$ cat src/rtl/weight_bram_sequencer_pkg.sv
// Shared ANN constants and sequencer state encoding, reused by the BRAM and MAC blocks.
`default_nettype none

package weight_bram_sequencer_pkg;

  localparam int ANN_DW    = 16;
  localparam int ANN_DEPTH = 28;
  localparam int ANN_AW    = 5;

  typedef enum logic [1:0] {
    ST_IDLE  = 2'd0,
    ST_LOAD  = 2'd1,
    ST_READ  = 2'd2,
    ST_FLUSH = 2'd3
  } seq_state_t;

endpackage

`default_nettype wire

$ cat src/rtl/weight_bram_sequencer_out_reg.sv
// One-entry valid/ready output register holding the weight presented to the MAC.
`default_nettype none

module weight_bram_sequencer_out_reg #(
  parameter int AW = 5,
  parameter int DW = 16
) (
  input  logic          clk,
  input  logic          rstn,
  input  logic          fill,
  input  logic [DW-1:0] fill_data,
  input  logic [AW-1:0] fill_idx,
  input  logic          fill_last,
  input  logic          out_ready,
  output logic [DW-1:0] out_data,
  output logic [AW-1:0] out_idx,
  output logic          out_valid,
  output logic          out_last,
  output logic          slot_free
);

  // The slot can take a new word when empty or when the current one leaves this edge.
  assign slot_free = !out_valid || out_ready;

  always_ff @(posedge clk or negedge rstn) begin
    if (!rstn) begin
      out_data  <= '0;
      out_idx   <= '0;
      out_valid <= 1'b0;
      out_last  <= 1'b0;
    end else if (fill) begin
      out_data  <= fill_data;
      out_idx   <= fill_idx;
      out_valid <= 1'b1;
      out_last  <= fill_last;
    end else if (out_ready) begin
      out_valid <= 1'b0;
      out_last  <= 1'b0;
    end
  end

endmodule

`default_nettype wire

$ cat src/rtl/weight_bram_sequencer.sv
// Owns one weight BRAM port: loads a weight set from a stream, or streams all weights to the MAC.
`default_nettype none

module weight_bram_sequencer
  import weight_bram_sequencer_pkg::*;
#(
  parameter int DEPTH = ANN_DEPTH,
  parameter int AW    = ANN_AW,
  parameter int DW    = ANN_DW
) (
  input  logic          clk,
  input  logic          rstn,
  input  logic          start,
  input  logic          load_req,
  input  logic [DW-1:0] load_data,
  input  logic          load_valid,
  output logic          load_ready,
  output logic [DW-1:0] w_out,
  output logic [AW-1:0] w_idx,
  output logic          w_valid,
  input  logic          w_ready,
  output logic          w_last,
  output logic          busy,
  output logic          done,
  output logic [AW-1:0] bram_addr,
  output logic [DW-1:0] bram_di,
  output logic          bram_en,
  output logic          bram_we,
  input  logic [DW-1:0] bram_do
);

  localparam logic [AW:0]   CNT_LAST = (AW+1)'(DEPTH - 1);
  localparam logic [AW:0]   CNT_END  = (AW+1)'(DEPTH);
  localparam logic [AW-1:0] IDX_LAST = AW'(DEPTH - 1);

  seq_state_t  state;
  seq_state_t  state_nxt;
  logic [AW:0] cnt;
  logic        pending;
  logic        slot_free;
  logic        fill;
  logic        load_beat;
  logic        issue_rd;

  // A read waits in BRAM_DO (EN stays low, so it holds) until the output slot frees up.
  assign fill = pending && slot_free;

  always_ff @(posedge clk or negedge rstn) begin
    if (!rstn) begin
      state <= ST_IDLE;
    end else begin
      state <= state_nxt;
    end
  end

  always_comb begin
    state_nxt = state;
    case (state)
      ST_IDLE: begin
        if (load_req) begin
          state_nxt = ST_LOAD;
        end else if (start) begin
          state_nxt = ST_READ;
        end
      end
      ST_LOAD: begin
        if (load_beat && cnt == CNT_LAST) begin
          state_nxt = ST_IDLE;
        end
      end
      ST_READ: begin
        if (issue_rd && cnt == CNT_LAST) begin
          state_nxt = ST_FLUSH;
        end
      end
      ST_FLUSH: begin
        if (w_valid && w_last && w_ready) begin
          state_nxt = ST_IDLE;
        end
      end
      default: state_nxt = ST_IDLE;
    endcase
  end

  always_comb begin
    load_ready = (state == ST_LOAD);
    busy       = (state != ST_IDLE);
    load_beat  = (state == ST_LOAD) && load_valid;
    issue_rd   = (state == ST_READ) && (cnt < CNT_END) && slot_free;
  end

  always_ff @(posedge clk or negedge rstn) begin
    if (!rstn) begin
      cnt       <= '0;
      pending   <= 1'b0;
      bram_en   <= 1'b0;
      bram_we   <= 1'b0;
      bram_addr <= '0;
      bram_di   <= '0;
      done      <= 1'b0;
    end else begin
      bram_en <= load_beat || issue_rd;
      bram_we <= load_beat;
      done    <= (state != ST_IDLE) && (state_nxt == ST_IDLE);
      pending <= issue_rd || (pending && !slot_free);
      if (state == ST_IDLE) begin
        cnt <= '0;
      end else if (load_beat || issue_rd) begin
        cnt <= cnt + (AW+1)'(1);
      end
      if (load_beat || issue_rd) begin
        bram_addr <= cnt[AW-1:0];
      end
      if (load_beat) begin
        bram_di <= load_data;
      end
    end
  end

  weight_bram_sequencer_out_reg #(
    .AW (AW),
    .DW (DW)
  ) u_out_reg (
    .clk       (clk),
    .rstn      (rstn),
    .fill      (fill),
    .fill_data (bram_do),
    .fill_idx  (bram_addr),
    .fill_last (bram_addr == IDX_LAST),
    .out_ready (w_ready),
    .out_data  (w_out),
    .out_idx   (w_idx),
    .out_valid (w_valid),
    .out_last  (w_last),
    .slot_free (slot_free)
  );

endmodule

`default_nettype wire

$ cat config.mk
export PLATFORM = ihp-sg13g2
export DESIGN_NAME = weight_bram_sequencer
export DESIGN_NICKNAME = d
export VERILOG_FILES = /design/src/rtl/weight_bram_sequencer_pkg.sv /design/src/rtl/weight_bram_sequencer_out_reg.sv /design/src/rtl/weight_bram_sequencer.sv
export SDC_FILE = /design/constraint.sdc
export NUM_CORES = 1
export LEC_CHECK = 0
export ABC_CLOCK_PERIOD_IN_PS = 2550
export BUFFER_PORTS_ARGS = -buffer_cell sg13g2_buf_4
export CORE_MARGIN = 20
export CORE_UTILIZATION = 55
export CTS_CLUSTER_DIAMETER = 50
export DETAILED_ROUTE_END_ITERATION = 16
export PLACE_DENSITY = 0.95
export SYNTH_ARGS = -nofsm -noshare
export SYNTH_HDL_FRONTEND = slang
export SYNTH_HIERARCHICAL = 1
export SYNTH_SLANG_ARGS = --single-unit
$ cat constraint.sdc
create_clock -name clk -period 2.55 [get_ports clk]
set_clock_uncertainty 0.1 [all_clocks]
set_input_delay 0.1275 -clock clk [delete_from_list [all_inputs] [get_ports clk]]
set_output_delay 0.1275 -clock clk [all_outputs]
set_load 0.01 [all_outputs]
$ cat ihp-sg13g2_excerpts/config.mk
# Excerpt of ihp-sg13g2/config.mk
# A value set with ?= is a default, which the design's own settings replace.
export DONT_USE_CELLS += \
sg13g2_lgcp_1 \
sg13g2_sighold \
sg13g2_slgcp_1 \
sg13g2_dfrbp_2
export MIN_ROUTING_LAYER    ?= Metal2
export MAX_ROUTING_LAYER    ?= Metal5
$ cat ihp-sg13g2_excerpts/tech.lef
# Excerpt of ihp-sg13g2/lef/sg13g2_tech.lef
LAYER Metal2
  TYPE ROUTING ;
  DIRECTION VERTICAL ;
  PITCH 0.48 ;
  WIDTH 0.20 ;
END Metal2
LAYER Metal3
  TYPE ROUTING ;
  DIRECTION HORIZONTAL ;
  PITCH 0.42 ;
  WIDTH 0.20 ;
END Metal3
LAYER Metal4
  TYPE ROUTING ;
  DIRECTION VERTICAL ;
  PITCH 0.48 ;
  WIDTH 0.20 ;
END Metal4
LAYER Metal5
  TYPE ROUTING ;
  DIRECTION HORIZONTAL ;
  PITCH 0.42 ;
  WIDTH 0.20 ;
END Metal5
# Excerpt of ihp-sg13g2/lef/sg13g2_stdcell.lef
SITE CoreSite
  CLASS CORE ;
  SIZE 0.48 BY 3.78 ;
END CoreSite
$ cat ihp-sg13g2_excerpts/setRC.tcl
# Excerpt of ihp-sg13g2/setRC.tcl
# kohm/um and pF/um, for estimates until the routed wires are extracted.
set_layer_rc -layer Metal2 -resistance 2.53519E-03 -capacitance 1.69121E-04
set_layer_rc -layer Metal3 -resistance 1.54329E-03 -capacitance 1.82832E-04
set_layer_rc -layer Metal4 -resistance 6.31424E-04 -capacitance 1.66454E-04
set_layer_rc -layer Metal5 -resistance 6.84051E-04 -capacitance 8.57431E-05
set_wire_rc -signal -resistance 2.07259E-03 -capacitance 1.73072E-04
set_wire_rc -clock -resistance 2.48603E-03 -capacitance 1.44812E-04
$ cat ihp-sg13g2_excerpts/cells.lib
/* Excerpt of the cell library that the flow read, with its values unchanged. It holds, for a
   selection of cell families, the type with the most instances after synthesis of the first run.
   Some cells of the worst setup path after synthesis of the first run are included. Some of that
   path's arcs have their delay table, with only the index points near the path's slews and loads.
   Where several tables fit an arc's edges, the slowest sets its delay; tables that set no delay on
   this path are left out. The other tables are samples, cut to their first index points. Everything
   else is left out. */
/* ihp-sg13g2/lib/sg13g2_stdcell_typ_1p20V_25C.lib */
library (sg13g2_stdcell_typ_1p20V_25C) {
  delay_model : table_lookup;
  capacitive_load_unit (1,pf);
  leakage_power_unit : "1pW";
  time_unit : "1ns";
  voltage_unit : "1V";
  nom_temperature : 25;
  nom_voltage : 1.2;
  operating_conditions (sg13g2_stdcell_typ_1p20V_25C) {
    process : 1;
    temperature : 25;
    voltage : 1.2;
  }
  lu_table_template (TIMING_DELAY_7x7ds1) {
    variable_1 : input_net_transition;
    variable_2 : total_output_net_capacitance;
  }
  power_lut_template (passive_POWER_7x1ds1) {
    variable_1 : input_transition_time;
  }
  cell (sg13g2_buf_4) {
    area : 14.5152;
    pin (X) {
      direction : "output";
      function : "A";
      max_capacitance : 1.2;
      timing () {
        related_pin : "A";
        timing_sense : positive_unate;
        timing_type : combinational;
        cell_fall (TIMING_DELAY_7x7ds1) {
          index_1 ("0.0186, 0.0966");
          index_2 ("0.001, 0.0936");
          values ( \
            "0.0624446, 0.126646", \
            "0.0998451, 0.165055" \
          );
        }
      }
    }
    pin (A) {
      direction : "input";
      capacitance : 0.00370215;
    }
  }
  cell (sg13g2_dfrbpq_1) {
    area : 48.9888;
    cell_leakage_power : 510.516;
    pin (Q) {
      direction : "output";
      function : "IQ";
      max_capacitance : 0.3;
      timing () {
        related_pin : "CLK";
        timing_sense : non_unate;
        timing_type : rising_edge;
        cell_fall (TIMING_DELAY_7x7ds1) {
          index_1 ("0.0186, 0.0966");
          index_2 ("0.001, 0.0234");
          values ( \
            "0.154285, 0.209118", \
            "0.191894, 0.246853" \
          );
        }
      }
    }
    pin (CLK) {
      direction : "input";
      capacitance : 0.00276968;
      internal_power () {
        rise_power (passive_POWER_7x1ds1) {
          index_1 ("0.0186, 0.0966, 0.174");
          values ( \
            "0.0110468, 0.0106605, 0.0106869" \
          );
        }
      }
    }
    pin (D) {
      direction : "input";
      capacitance : 0.00141962;
    }
    pin (RESET_B) {
      direction : "input";
      capacitance : 0.00508666;
    }
    ff (IQ,IQN) {
      clear : "RESET_B'";
      clocked_on : "CLK";
      next_state : "D";
    }
  }
  cell (sg13g2_mux2_1) {
    area : 18.144;
    cell_leakage_power : 246.339;
    pin (X) {
      direction : "output";
      function : "(!S*A0)+(S*A1)";
      max_capacitance : 0.3;
      timing () {
        related_pin : "S";
        timing_sense : negative_unate;
        timing_type : combinational;
        when : "(A0 * !A1)";
        cell_fall (TIMING_DELAY_7x7ds1) {
          index_1 ("0.0186, 0.0966");
          index_2 ("0.001, 0.0234");
          values ( \
            "0.138607, 0.204684", \
            "0.171992, 0.237997" \
          );
        }
      }
    }
    pin (A0) {
      direction : "input";
      capacitance : 0.00278055;
    }
    pin (A1) {
      direction : "input";
      capacitance : 0.00288461;
    }
    pin (S) {
      direction : "input";
      capacitance : 0.00505031;
    }
  }
  cell (sg13g2_nand4_1) {
    area : 10.8864;
    pin (Y) {
      direction : "output";
      function : "!(A*B*C*D)";
      max_capacitance : 0.3;
      timing () {
        related_pin : "C";
        timing_sense : negative_unate;
        timing_type : combinational;
        cell_fall (TIMING_DELAY_7x7ds1) {
          index_1 ("0.0186, 0.0966");
          index_2 ("0.001, 0.0234");
          values ( \
            "0.0791897, 0.257114", \
            "0.10484, 0.287102" \
          );
        }
      }
    }
    pin (A) {
      direction : "input";
      capacitance : 0.00287103;
    }
    pin (B) {
      direction : "input";
      capacitance : 0.00301034;
    }
    pin (C) {
      direction : "input";
      capacitance : 0.00302907;
    }
    pin (D) {
      direction : "input";
      capacitance : 0.00299934;
    }
  }
  cell (sg13g2_nor2_1) {
    area : 7.2576;
    cell_leakage_power : 82.9235;
    pin (Y) {
      direction : "output";
      function : "!(A+B)";
      max_capacitance : 0.3;
    }
    pin (A) {
      direction : "input";
      capacitance : 0.00304068;
    }
    pin (B) {
      direction : "input";
      capacitance : 0.00291906;
    }
  }
  cell (sg13g2_nor2b_1) {
    area : 9.072;
    pin (Y) {
      direction : "output";
      function : "!(A+!B_N)";
      max_capacitance : 0.3;
      timing () {
        related_pin : "B_N";
        timing_sense : positive_unate;
        timing_type : combinational;
        cell_rise (TIMING_DELAY_7x7ds1) {
          index_1 ("0.0186, 0.0966, 0.174");
          index_2 ("0.001, 0.0234, 0.039");
          values ( \
            "0.0718906, 0.203199, 0.292994", \
            "0.105429, 0.236985, 0.327056", \
            "0.126989, 0.258726, 0.348764" \
          );
        }
      }
    }
    pin (A) {
      direction : "input";
      capacitance : 0.00292348;
    }
    pin (B_N) {
      direction : "input";
      capacitance : 0.00226593;
    }
  }
  cell (sg13g2_o21ai_1) {
    area : 9.072;
    cell_leakage_power : 126.64;
    pin (Y) {
      direction : "output";
      function : "!((A1+A2)*B1)";
      max_capacitance : 0.3;
    }
    pin (A1) {
      direction : "input";
      capacitance : 0.00337155;
    }
    pin (A2) {
      direction : "input";
      capacitance : 0.0033406;
    }
    pin (B1) {
      direction : "input";
      capacitance : 0.00320963;
    }
  }
}
The excerpt's cells in the synthesized netlist of the first run

Cells by type:

| library cell     | count | area (µm²) |
|---|---|---|
| dfrbpq_1         | 56    | 2743.4 |
| mux2_1           | 38    | 689.5 |
| o21ai_1          | 7     | 63.5 |
| nor2_1           | 7     | 50.8 |
| nor2b_1          | 4     | 36.3 |
| buf_4            | 3     | 43.5 |
| nand4_1          | 3     | 32.7 |
| other types (22) | 54    | 711.2 |
| total            | 172   | 4370.9 |

Worst setup path after synthesis of the first run, arc by arc

Ideal clock, no wire load.

Kind: register -> register
Clock arrival at the launching flip-flop: 0.0000 ns

Arcs:

| library cell | arc      | transitions  | input transition (ns) | load capacitance (pF) | arc delay (ns) |
|---|---|---|---|---|---|
| dfrbpq_1     | CLK -> Q | rise -> fall | 0.0000                | 0.0154                | 0.1807 |
| nand2b_1     | B -> Y   | fall -> rise | 0.0559                | 0.0114                | 0.0725 |
| nor2b_1      | B_N -> Y | rise -> rise | 0.0664                | 0.0057                | 0.1199 |
| nand4_1      | C -> Y   | rise -> fall | 0.0697                | 0.0036                | 0.1165 |
| buf_4        | A -> X   | fall -> fall | 0.0817                | 0.0264                | 0.1105 |
| nand2_2      | A -> Y   | fall -> rise | 0.0367                | 0.0269                | 0.0654 |
| mux2_1       | S -> X   | rise -> fall | 0.0707                | 0.0014                | 0.1622 |

Data arrival time: 0.8277 ns
Data required time: 2.3280 ns
Setup slack: 1.5003 ns

==> results of run 1 <==
cells in the mapped netlist, types with 2 or more instances:
| library cell | number |
|---|---|
| nor2_1 | 7 |
| mux2_2 | 4 |
| and2_1 | 3 |
| dfrbpq_1 | 56 |
| nand4_1 | 3 |
| nor3_1 | 4 |
| and4_1 | 2 |
| buf_4 | 3 |
| buf_16 | 3 |
| nand2b_1 | 4 |
| buf_8 | 2 |
| o21ai_1 | 7 |
| nand3_1 | 3 |
| nor2b_1 | 4 |
| nand2_1 | 2 |
| inv_1 | 6 |
| a21oi_1 | 6 |
| nand3b_1 | 2 |
| mux2_1 | 38 |
| and3_1 | 4 |
critical path, cell delays in order, from the launching register on:
cell	delay (ns)
dfrbpq_1	0.20
nand2b_1	0.09
and2_1	0.21
buf_1	0.23
buf_1	0.27
mux2_2	0.24
cell type report:
class | instances | area (µm²) | area share
repair buffers | 133 | 1880 | 0.305
flip-flops and latches | 56 | 2740 | 0.446
multi-input cells | 101 | 1360 | 0.221
inverters | 7 | 39.9 | 0.00649
clock buffers | 9 | 131 | 0.0212
cell families after synthesis:
logic type	share of synthesized area
and+or+nand+nor	0.0963
DFF	0.628
buffers and inverters	0.0610
AOI/OAI and AO/OA	0.0357
xor gates and xnor gates	0.00332
muxes	0.176
flip-flops by register name, indices dropped and copies added, names as in the netlist:
| name | cells |
|---|---|
| u_out_reg/out_data | 16 |
| done | 1 |
| bram_addr | 5 |
| bram_en | 1 |
| state | 2 |
| u_out_reg/out_idx | 5 |
| bram_we | 1 |
| pending | 1 |
| bram_di | 16 |
| u_out_reg/out_last | 1 |
| cnt | 6 |
| u_out_reg/out_valid | 1 |
how the worst max path moves through the flow:
stage | end | cells after the start | from
floorplan | bram_addr[0]$_DFFE_PN0P_ | 6 | u_out_reg/out_valid$_DFFE_PN0P_
global placement | bram_addr[1]$_DFFE_PN0P_ | 6 | w_ready
detailed placement | bram_addr[1]$_DFFE_PN0P_ | 6 | w_ready
CTS | bram_addr[1]$_DFFE_PN0P_ | 5 | u_out_reg/out_valid$_DFFE_PN0P_
global route | cnt[4]$_DFFE_PN0P_ | 5 | u_out_reg/out_valid$_DFFE_PN0P_
finish | u_out_reg/out_data[13]$_DFFE_PN0P_ | 5 | u_out_reg/out_valid$_DFFE_PN0P_
power by group through the flow:
stage / Combinational [mW] / Clock, mW / Sequential, mW
finish: 0.996 / 0.309 / 1.83
detailed placement: 0.935 / 0 / 1.83
floorplan: 0.499 / 0 / 1.85
CTS: 0.967 / 0.309 / 1.82
global route: 1.06 / 0.340 / 1.86
global placement: 0.906 / 0 / 1.83
layer usage:
metal | routed length (µm) | vias up | track usage | part of all wire
Metal1 | - | 929 | - | -
Metal2 | 5580 | 863 | 0.222 | 0.56
Metal5 | 0 | - | 0 | 0
Metal3 | 4200 | 33 | 0.112 | 0.42
Metal4 | 162 | 0 | 0.00115 | 0.016
per-stage QoR:
step                hold slack, ns  utilization  cell area [µm²]  total power, mW
floorplan                    0.125            -             4370             2.35
global placement             0.183        0.745             5500             2.73
detailed placement           0.193        0.745             5500             2.77
CTS                        0.00117        0.825             6090             3.09
global route               0.00273        0.833             6150             3.26
finish                      0.0249        0.833             6150             3.14
what timing repair did:
action | in CTS | in global routing
hold buffers | 28 | 4
endpoints found under the hold margin | 30 | 4
setup buffers | 0 | 0
==> run summary, run 1 <==
The sequential share of power is 0.584. After synthesis, the netlist uses 29 different library cells. Number of buffers created by CTS: 9. In this run the deepest clock path goes through 2 buffers.

The post-synthesis to final-layout area growth was 40.8%; the core area was 7380 µm². For this block, the initial DRC count from the detailed router was 136. Yosys printed 4 warnings. The logs give 719 µW for the net switching component of the power and 1.48 ns for the worst endpoint data arrival time. The logs give 1.12 ns for the worst slack after detailed placement and 0 for the number of remaining DRC errors.

Routability-driven placement finished with a final weighted congestion of 0.547. Clock tree synthesis selected as its root buffer the cell buf_4. TritonCTS built the clock tree. The tools report the max-slew headroom at the worst pin as 0.824. The depth of the most critical reg-to-reg path was 5. The tools report the end of the worst register-to-register path as u_out_reg/out_data[13]$_DFFE_PN0P_. Measured along the y axis, the die boundary spans 129 µm. The overall routing resource usage came out at 0.0804. Most used flip-flop cell after synthesis: dfrbpq_1. The library cell used most frequently in the layout, excluding fill and tap cells, is buf_4.

The worst path in the final design needs a cycle of 1.47 ns, including I/O delays and setup. The first-pass GRT wire length came out at 14.2 mm. The run gives 3 as the H-tree level count. The initial standard-cell utilization of the core is 0.592.

The clock network latency to the later pin of the worst-skew pair came out at 0.23 ns. The sequential fraction of the synthesis area is 0.628, and the number of max-cap violations is 0. The worst hold-check path type is input pin to flop. The origin of the critical flop-to-flop path was u_out_reg/out_valid$_DFFE_PN0P_. Via density per instance: 5.96.

STA puts the critical path data required time at 2.56 ns. In the layout the commonest cells are buf_4, dfrbpq_1, mux2_1. The number of nets with antenna violations after routing came out at 0. Switching share of total power: 0.229. The run finished with clean final reports. Clock share of power: 0.099. The detailed-route via count is 1825, and the number of sinks on the clock net is 56. For the pin with the worst max-slew slack, the measured transition is 0.441 ns. Yosys attributes the largest share of cell area to dfrbpq_1, mux2_1, buf_16, mux2_2, o21ai_1. The run gives 145 nW as the leakage dissipation. After detailed routing, the average wire length per cell comes to 32.5 µm. The floorplan step defined a die boundary enclosing 16700 µm². Once detailed placement completed, the half-perimeter wirelength came to 6.70 mm. The number of antenna violations at the first check in global routing came out at 0. The tools report the number of fill cells in the layout as 224. Setup violations remaining at the end of the flow were counted as 0. The number of cells on the worst hold path is 2.

Of all nets on the critical path, the largest fanout is 8. The number of hold violations in the final report is 0, and the die width is 129 µm. IR analysis of the VDD net gives a maximum drop of 0.00499 V.

The cell-internal power is 2.42 mW. Endpoint of the worst hold path: u_out_reg/out_data[13]$_DFFE_PN0P_. The final layout contains routed wiring with a total length of 9.94 mm. Post-CTS repair changed the size of 0 cells.

Relative contribution of combinational cells to total power: 0.317. The kind of critical path was flop to flop. The share of post-route cells with drive strength above 1 was 0.337. The kind of launch point of the worst setup path is a flop. The final critical-path share of the clock period is 0.576. The tools report the max-fanout violation count as 0.

The tools report the standard-cell row count as 22. The run gives 0 as the number of antenna diodes. In this run the most critical hold path is launched from bram_do[13].

The tools report the worst-case setup margin in the final layout as 1.08 ns. Clock-pin slew was measured on the worst setup and hold paths at 0.05 ns. The finished layout holds 306 standard cells, fillers aside.

The area share of the largest cell type after synthesis came out at 0.628. Entering global routing, the biggest net connects 9 pins. In this run, placement finished with an instance count of 265.

The final number of max-transition violations is 0, and the number of global-route vias before repair is 1855. The first detailed-routing pass took 4 iterations. The total of buffers placed on input and output ports works out to 86. For the post-layout net count, the log shows 346.

After global routing the overflow that remains totals 0. The tools report the synthesized instance count as 172. The synthesized flop and latch total is 56, and the final-layout setup total negative slack is 0 ns.

The number of tap cells inserted is 0. The largest total area in the synthesized netlist belongs to dfrbpq_1. In this run the mean area of a mapped cell was 25.4 µm².

The tools report the fmax as 0.681 GHz. Setup repair after global routing left no endpoint under its margin. Dividing total power by cell area gives a power density of 510 nW/µm². The worst setup path is captured at a flop. The synthesized netlist occupies a cell area of 4370 µm². The worst register-to-register path has a setup slack of 1.08 ns. The number of nets in the synthesized netlist is 210. The tools report the top-level port count as 87.
(Power assumes the default switching activity.)
==> run 2: changes to the inputs <==
Settings changed: ABC_CLOCK_PERIOD_IN_PS 2550 to 1300, CORE_UTILIZATION 55 to 46, PLACE_DENSITY 0.95 to 0.88.
Clock period 2.55 ns to 1.3 ns, I/O delays scaled along.
==> run 2 against run 1 <==
Sequential power grew 95%. Flip-flop and latch count is the same. First-iteration DRC count shrank 34%. Utilization shrank 14 points. Final cell count grew 4.2%. Total power grew 96%. Clock power grew 89%. Critical path depth grew 2. Die area grew 13%. Clock-buffer cell count is the same. Largest cell class unchanged. Largest power group unchanged. Highest routed layer unchanged.
==> run summary, run 2 (synthesized netlist as in run 1, its figures left out) <==
The run finished with clean final reports. The deepest clock path buffer count is 2 (unchanged). The initial standard-cell utilization of the core was 0.477 (was 0.592).

The element type at the critical path end is a flop (unchanged). The final-layout setup total negative slack was 0 ns (unchanged); the worst endpoint data arrival time was 1.26 ns (was 1.48 ns). The number of max-cap violations was 0 (unchanged); the number of tap cells inserted was 0 (unchanged). The logs give 0 (unchanged) for the number of remaining DRC errors and 359 (was 346) for the post-layout net count. The maximum number of pins on one net before global-route repair was 9 (unchanged); the first-pass iteration count of the detailed router was 4 (unchanged). Standard-cell row count: 25 (was 22).

The tools report the kind of launch point of the worst setup path as an input pin (was a flop). The start point of the worst hold path was load_req (was bram_do[13]). The start point of the critical path is w_ready (was u_out_reg/out_valid$_DFFE_PN0P_). Number of sinks on the clock net: 56 (unchanged).

The tools report the origin of the critical flop-to-flop path as u_out_reg/out_valid$_DFFE_PN0P_ (unchanged). Kind of critical path: input pin to flop (was flop to flop). The slew at the pin closest to its max-slew limit was 0.256 ns (was 0.441 ns); the post-synthesis to final-layout area growth was 44.9% (was 40.8%).

The power density over the cells was 970 nW/µm² (was 510 nW/µm²). The total of buffers placed on input and output ports is 86 (unchanged), and the total wire length is 8.73 mm (was 9.94 mm). TritonCTS built the clock tree. The vertical die dimension is 137 µm (was 129 µm), and the number of global-route vias before repair is 1900 (was 1855).

For the finished layout, the period the worst path requires is 1.24 ns. The highest fanout seen on the critical path is 8 (unchanged), and the count of routing violations after the opening detailed-route iteration is 90 (was 136). The run gives 0.803 GHz as the fmax. Most used cells in the layout excluding fill and tap cells: buf_4, dfrbpq_1, mux2_1 (unchanged). The final critical-path share of the clock period was 0.957.

The die width came out at 137 µm (was 129 µm). The worst vdd rail ir drop was 0.00734 V (was 0.00499 V); the area of the die was 18900 µm² (was 16700 µm²). The critical path required time came out at 1.32 ns (was 2.56 ns). The placed cell count was 271 (was 265). Via density per instance: 5.54 (was 5.96). The leading cell type in the layout, fill and taps excluded is buf_4 (unchanged).

The overall routing resource usage came out at 0.0645 (was 0.0804). The H-tree level count is 3 (unchanged). The number of hold violations in the final report is 0 (unchanged). The number of fill cells in the layout was 378 (was 224); the core area was 9160 µm² (was 7380 µm²). The weighted congestion reported at the end of routability-driven placement is 0.555 (was 0.547). Setup repair after global routing left no endpoint under its margin. The number of antenna diodes was 0 (unchanged).

Top Registers: bram_di x16, u_out_reg/out_data x16, cnt x6 (unchanged). For the final-layout worst hold slack, the log shows 0.0212 ns (was 0.0249 ns). Filler-free cell count of the finished design: 319 (was 306). The clock root buffer master is buf_4 (unchanged).

The max-slew headroom at the worst pin was 0.898 (was 0.824). The share of post-route cells with drive strength above 1 came out at 0.342 (was 0.337). The logs give 13.5 mm (was 14.2 mm) for the first-pass GRT wire length and 1768 (was 1825) for the detailed-route via count.

Worst hold-check path type: input pin to flop (unchanged). The number of buffers created by CTS is 9 (unchanged), and the residual overflow from global routing is 0 (unchanged). For the final number of max-transition violations, the log shows 0 (unchanged).

The number of setup violations in the final report is 0 (unchanged), and the top-level port count is 87 (unchanged). The mean routed wirelength per cell was 27.4 µm (was 32.5 µm). Clock transition at the registers of the reported paths: 0.05 ns (about the same).

For the half-perimeter wire length after detailed placement, the log shows 6.64 mm (was 6.70 mm). The number of antenna violations at the first check in global routing was 0 (unchanged). The clock network latency to the later pin of the worst-skew pair is 0.23 ns (about the same), and the leakage dissipation is 243 nW (was 145 nW). The max-fanout violation count was 0 (unchanged). For the number of nets with antenna violations after routing, the log shows 0 (unchanged).
-- run 2: changes by cell type in the layout (fill, tap and decap cells not counted) --
cell | before | now
buf_8 | 0 | 2
buf_2 | 0 | 4
buf_1 | 15 | 17
dlygate4sd3_1 | 32 | 37
-- run 2: stage by stage --
| step | cell area [µm²] | utilization | power, mW | worst slack (ns) |
|---|---|---|---|---|
| 2_1_floorplan | 4370 | - | 4.61 | 0.250 |
| 3_3_place_gp | 5580 | 0.609 | 5.46 | 0.171 |
| 3_5_place_dp | 5580 | 0.609 | 5.51 | 0.139 |
| 4_1_cts | 6320 | 0.690 | 6.16 | 0.00594 |
| 5_1_grt | 6330 | 0.691 | 6.42 | 0.00655 |
| 6_report | 6330 | 0.691 | 6.14 | 0.0554 |
-- run 2: cell type report --
| type | instances | area, µm² | area share |
|---|---|---|---|
| multi-input combinational | 101 | 1360 | 0.215 |
| timing repair buffer | 146 | 2060 | 0.325 |
| sequential | 56 | 2740 | 0.433 |
| inverter | 7 | 39.9 | 0.00630 |
| clock buffer | 9 | 131 | 0.0206 |
-- run 2: critical path, cell delays in order --
cell and delay, ns:
dlygate4sd3_1 0.36, buf_4 0.10, nand2b_1 0.07, buf_1 0.09, and2_1 0.23, buf_2 0.17
mux2_1 0.17
-- run 2: final timing paths --
kind,to,slack [ns],depth (start not counted)
max,u_out_reg/out_data[5]$_DFFE_PN0P_,0.06,7
min in group asynchronous,u_out_reg/out_data[10]$_DFFE_PN0P_,0.30,2
max in group asynchronous,bram_di[15]$_DFFE_PN0P_,0.36,4
min reg2reg,pending$_DFF_PN0_,0.20,2
min,state[0]$_DFF_PN0_,0.02,4
max reg2reg,u_out_reg/out_data[5]$_DFFE_PN0P_,0.17,5
-- run 2: timing repair --
item / 4_1_cts / 5_1_grt
endpoints found under the setup margin: 0 / 10
hold buffers: 37 / 0
resized for setup: 0 / 0
setup buffers: 0 / 2
hold endpoints to repair: 36 / 0
-- run 2: where the power goes --
| part | internal [mW] | switching (mW) | total [mW] |
|---|---|---|---|
| logic | 1.31 | 0.693 | 2.00 |
| registers | 3.26 | 0.292 | 3.56 |
| clock network | 0.255 | 0.328 | 0.583 |
| total | 4.83 | 1.31 | 6.14 |
-- run 2: routing by layer --
metal | wire length, µm | global-route usage | up-vias
Metal4 | 34 | 0 | 0
Metal1 | - | - | 948
Metal3 | 3460 | 0.0911 | 16
Metal2 | 5230 | 0.178 | 804
Metal5 | 0 | 0 | -
==> run 3: changes to the inputs <==
Settings changed: ABC_AREA set to 1, PLACE_DENSITY 0.88 to 0.87.
==> run 3 against run 2 <==
Sequential share of layout area is 1.5 points lower. Critical path depth is 4 higher. Worst setup slack better by 0.025 ns. Register-to-register slack hardly changed. Combinational power is 4% higher. Area after synthesis is 5.0% higher. Clock power is 2% higher. Cell area is 3.5% higher. Routed wire length is 14% higher. Clock-buffer cell count stayed put. Synthesized cell count is 42% higher. Die area is 3.5% higher. Critical path type unchanged. Critical endpoint is now cnt[3]$_DFFE_PN0P_. Largest power group unchanged. Highest routed layer is now Metal5.
==> run summary, run 3 <==
The flow ran to the end, and the final reports show no timing, DRC or antenna violations. The cell that appears most often on the critical path is nand2_1. For the number of remaining DRC errors, the log shows 0 (unchanged). The tools report the start point of the worst hold path as u_out_reg/out_data[11]$_DFFE_PN0P_ (was load_req).

Crit-path cells: dlygate4sd3_1, buf_4, nand2b_1, nand2_1, nor2_2, nand2_2, nand2_2, buf_1, nor2_2, nand2_1, nand2_1 (was dlygate4sd3_1, buf_4, nand2b_1, buf_1, and2_1, buf_2, mux2_1). For the length of routed Metal4 wiring, the log shows 263 µm (was 34 µm). The cell with the largest stage delay on the worst path was dlygate4sd3_1 (unchanged). The logs give 2740 µm² (unchanged) for the sequential cell area and 0.820 GHz (was 0.803 GHz) for the fmax. The count of routing violations after the opening detailed-route iteration came out at 130 (was 90). The tools report the start point of the critical path as w_ready (unchanged). The kind of cell adding the most delay to the critical path is simple AND/OR/NAND/NOR gates (was buffers and inverters). Top area cells in the synthesized netlist: dfrbpq_1, nand2_1, mux2_1, o21ai_1, inv_1 (was dfrbpq_1, mux2_1, buf_16, mux2_2, o21ai_1). Element type at the critical path end: a flop (unchanged).

For the number of max-cap violations, the log shows 0 (unchanged). Setup repair after global routing left no endpoint under its margin. The top-level port count is 87 (unchanged). The most used flip-flop cell after synthesis is dfrbpq_1 (unchanged).

The detailed-route via count came out at 2097 (was 1768). The kind of critical path is input pin to flop (unchanged). The final-layout setup total negative slack is 0 ns (unchanged). The die width came out at 140 µm (was 137 µm). The number of sinks on the clock net was 56 (unchanged). The number of antenna diodes is 0 (unchanged), and the maximum number of pins on one net before global-route repair is 9 (unchanged).

Most repeated cell in the gate-level netlist after synthesis: dfrbpq_1 (unchanged). The share of post-route cells with drive strength above 1 was 0.299 (was 0.342). The fraction of the core area covered by cells at the end of the flow is 0.698 (was 0.691), and the routed length on Metal2 is 5.51 mm (was 5.23 mm).

The leakage dissipation is 243 nW (about the same), and the first-pass iteration count of the detailed router is 4 (unchanged). The longest individual stage delay on the worst path came out at 0.37 ns (was 0.36 ns). The via density per instance is 5.31 (was 5.54), and the instance area after placement is 5780 µm² (was 5580 µm²).

Area of the die: 19600 µm² (was 18900 µm²). The residual overflow from global routing is 0 (unchanged), and the slew at the pin closest to its max-slew limit is 0.226 ns (was 0.256 ns). The post-synthesis to final-layout area growth is 42.9% (was 44.9%), and the number of buffers created by CTS is 9 (unchanged). The placed cell count came out at 345 (was 271). The logs give 245 (was 172) for the synthesized instance count and 0.489 (was 0.477) for the initial standard-cell utilization of the core.

The post-layout net count was 435 (was 359). The sequential fraction of the synthesis area was 0.598 (was 0.628). The standard-cell row count is 25 (unchanged). Most used cells in the layout excluding fill and tap cells: buf_4, dfrbpq_1, nand2_1 (was buf_4, dfrbpq_1, mux2_1).

The run gives 2187 (was 1900) as the number of global-route vias before repair. For the total standard cell area after synthesis, the log shows 4590 µm² (was 4370 µm²). The synthesized flop and latch total works out to 56 (unchanged). The half-perimeter wire length after detailed placement came out at 7.47 mm (was 6.64 mm). The number of nets with antenna violations after routing is 0 (unchanged), and the critical path required time is 1.32 ns (about the same). For the total wire length, the log shows 9.93 mm (was 8.73 mm). The core area was 9390 µm² (was 9160 µm²); the shortest period the worst path allows was 1.22 ns (was 1.24 ns). The clock network latency to the later pin of the worst-skew pair is 0.23 ns (about the same), and the area share of the largest cell type after synthesis is 0.598 (was 0.628).

The worst hold-check path type is flop to flop (was input pin to flop). Combined area of the multi-input logic cells: 1350 µm² (was 1360 µm²). The leading cell type in the layout, fill and taps excluded was buf_4 (unchanged). The number of setup violations in the final report is 0 (unchanged). The weighted congestion reported at the end of routability-driven placement is 0.563 (was 0.555). The first-pass GRT wire length was 15.1 mm (was 13.5 mm).

TritonCTS built the clock tree. The final non-filler cell area was 6560 µm² (was 6330 µm²); the final number of max-transition violations was 0 (unchanged). The vertical die dimension was 140 µm (was 137 µm). Overall routing resource usage: 0.0699 (was 0.0645).

For the total power, the log shows 6.36 mW (was 6.14 mW). The worst vdd rail ir drop was 0.0107 V (was 0.00734 V). The tools report the max-fanout violation count as 0 (unchanged). Number of tap cells inserted: 0 (unchanged). The number of hold violations in the final report is 0 (unchanged). The final critical-path share of the clock period came out at 0.938 (was 0.957).

For the yosys synthesis warning count, the log shows 4 (unchanged). The worst endpoint data arrival time is 1.24 ns (was 1.26 ns), and the total of buffers placed on input and output ports is 86 (unchanged). The max-slew headroom at the worst pin is 0.910 (was 0.898). The power density over the cells came out at 970 nW/µm² (about the same). The mean instance size in the synthesized netlist is 18.7 µm² (was 25.4 µm²).

The tools report the origin of the critical flop-to-flop path as state[0]$_DFF_PN0_ (was u_out_reg/out_valid$_DFFE_PN0P_). Highest fanout seen on the critical path: 5 (was 8). Top Registers: bram_di x16, u_out_reg/out_data x16, cnt x6 (unchanged). The logs give 21 (was 29) for the count of different cell masters after synthesis and 0.16 ns (was 0.17 ns) for the setup slack of the worst register-to-register path.

The filler-free cell count of the finished design was 395 (was 319). The run gives 4.16 mm (was 3.46 mm) as the total length of routed Metal3 wires. The run gives 395 (was 378) as the number of fill cells in the layout. For the H-tree level count, the log shows 3 (unchanged).

The tools report the post-synthesis net count as 283 (was 210). The clock root buffer master was buf_4 (unchanged). The kind of launch point of the worst setup path was an input pin (unchanged). The clock transition at the registers of the reported paths is 0.05 ns (about the same). The cell type contributing the most total cell area after synthesis is dfrbpq_1 (unchanged).

The number of antenna violations at the first check in global routing came out at 0 (unchanged). Most common library cells after synthesis: dfrbpq_1, nand2_1, inv_1 (was dfrbpq_1, mux2_1, nor2_1, o21ai_1). The mean routed wirelength per cell is 25.1 µm (was 27.4 µm). The deepest clock path buffer count was 2 (unchanged); the sum of buffers and inverters on the critical path was 3 (was 4).
run 3: logic make-up after synthesis:
kind of cell,after synthesis,share of synthesized area
mux,16,0.0633
simple gates,90,0.159
buf+inv,47,0.107
compound gates,36,0.0727
flops,56,0.598
run 3: routing by layer:
layer | vias up | share of wire | track usage
Metal5 | - | 0.00070 | 0
Metal3 | 44 | 0.42 | 0.103
Metal4 | 2 | 0.026 | 0.00263
Metal1 | 1114 | - | -
Metal2 | 937 | 0.55 | 0.185
run 3: worst min-delay path, cell delays in order, from the launching register on:
cell and delay, ns:
dfrbpq_1 0.19, inv_1 0.03, o21ai_1 0.04
run 3: through the flow:
stage,hold slack (ns),setup WS [ns]
after detailed placement,0.133,0.148
after floorplan,0.0620,0.302
after global placement,0.130,0.197
final,0.196,0.0800
after global routing,0.216,0.0142
after CTS,0.197,0.0506
run 3: path summary, 6_finish.rpt:
kind,end,cells after the start
setup / recovery,cnt[3]$_DFFE_PN0P_,11
hold / removal,u_out_reg/out_data[11]$_DFFE_PN0P_,2
setup reg to reg,bram_di[4]$_DFFE_PN0P_,5
hold reg to reg,u_out_reg/out_data[11]$_DFFE_PN0P_,2
max in group asynchronous,bram_di[14]$_DFFE_PN0P_,4
min in group asynchronous,done$_DFF_PN0_,2
run 3: where the power goes:
part / internal, mW / switching [mW]
clock network: 0.255 / 0.339
logic: 1.19 / 0.896
registers: 3.35 / 0.323
total: 4.80 / 1.56
run 3: area by class of cell:
type / count / area share
clock buffer: 9 / 0.0199
inverter: 39 / 0.0346
multi-input combinational: 142 / 0.206
sequential: 56 / 0.418
timing repair buffer: 149 / 0.321
run 3: what timing repair did:
action | 4_1_cts | 5_1_grt
setup endpoints to repair | 0 | 5
endpoints found under the hold margin | 38 | 0
gates resized for setup | 0 | 1
setup buffers | 0 | 3
hold buffers | 38 | 0
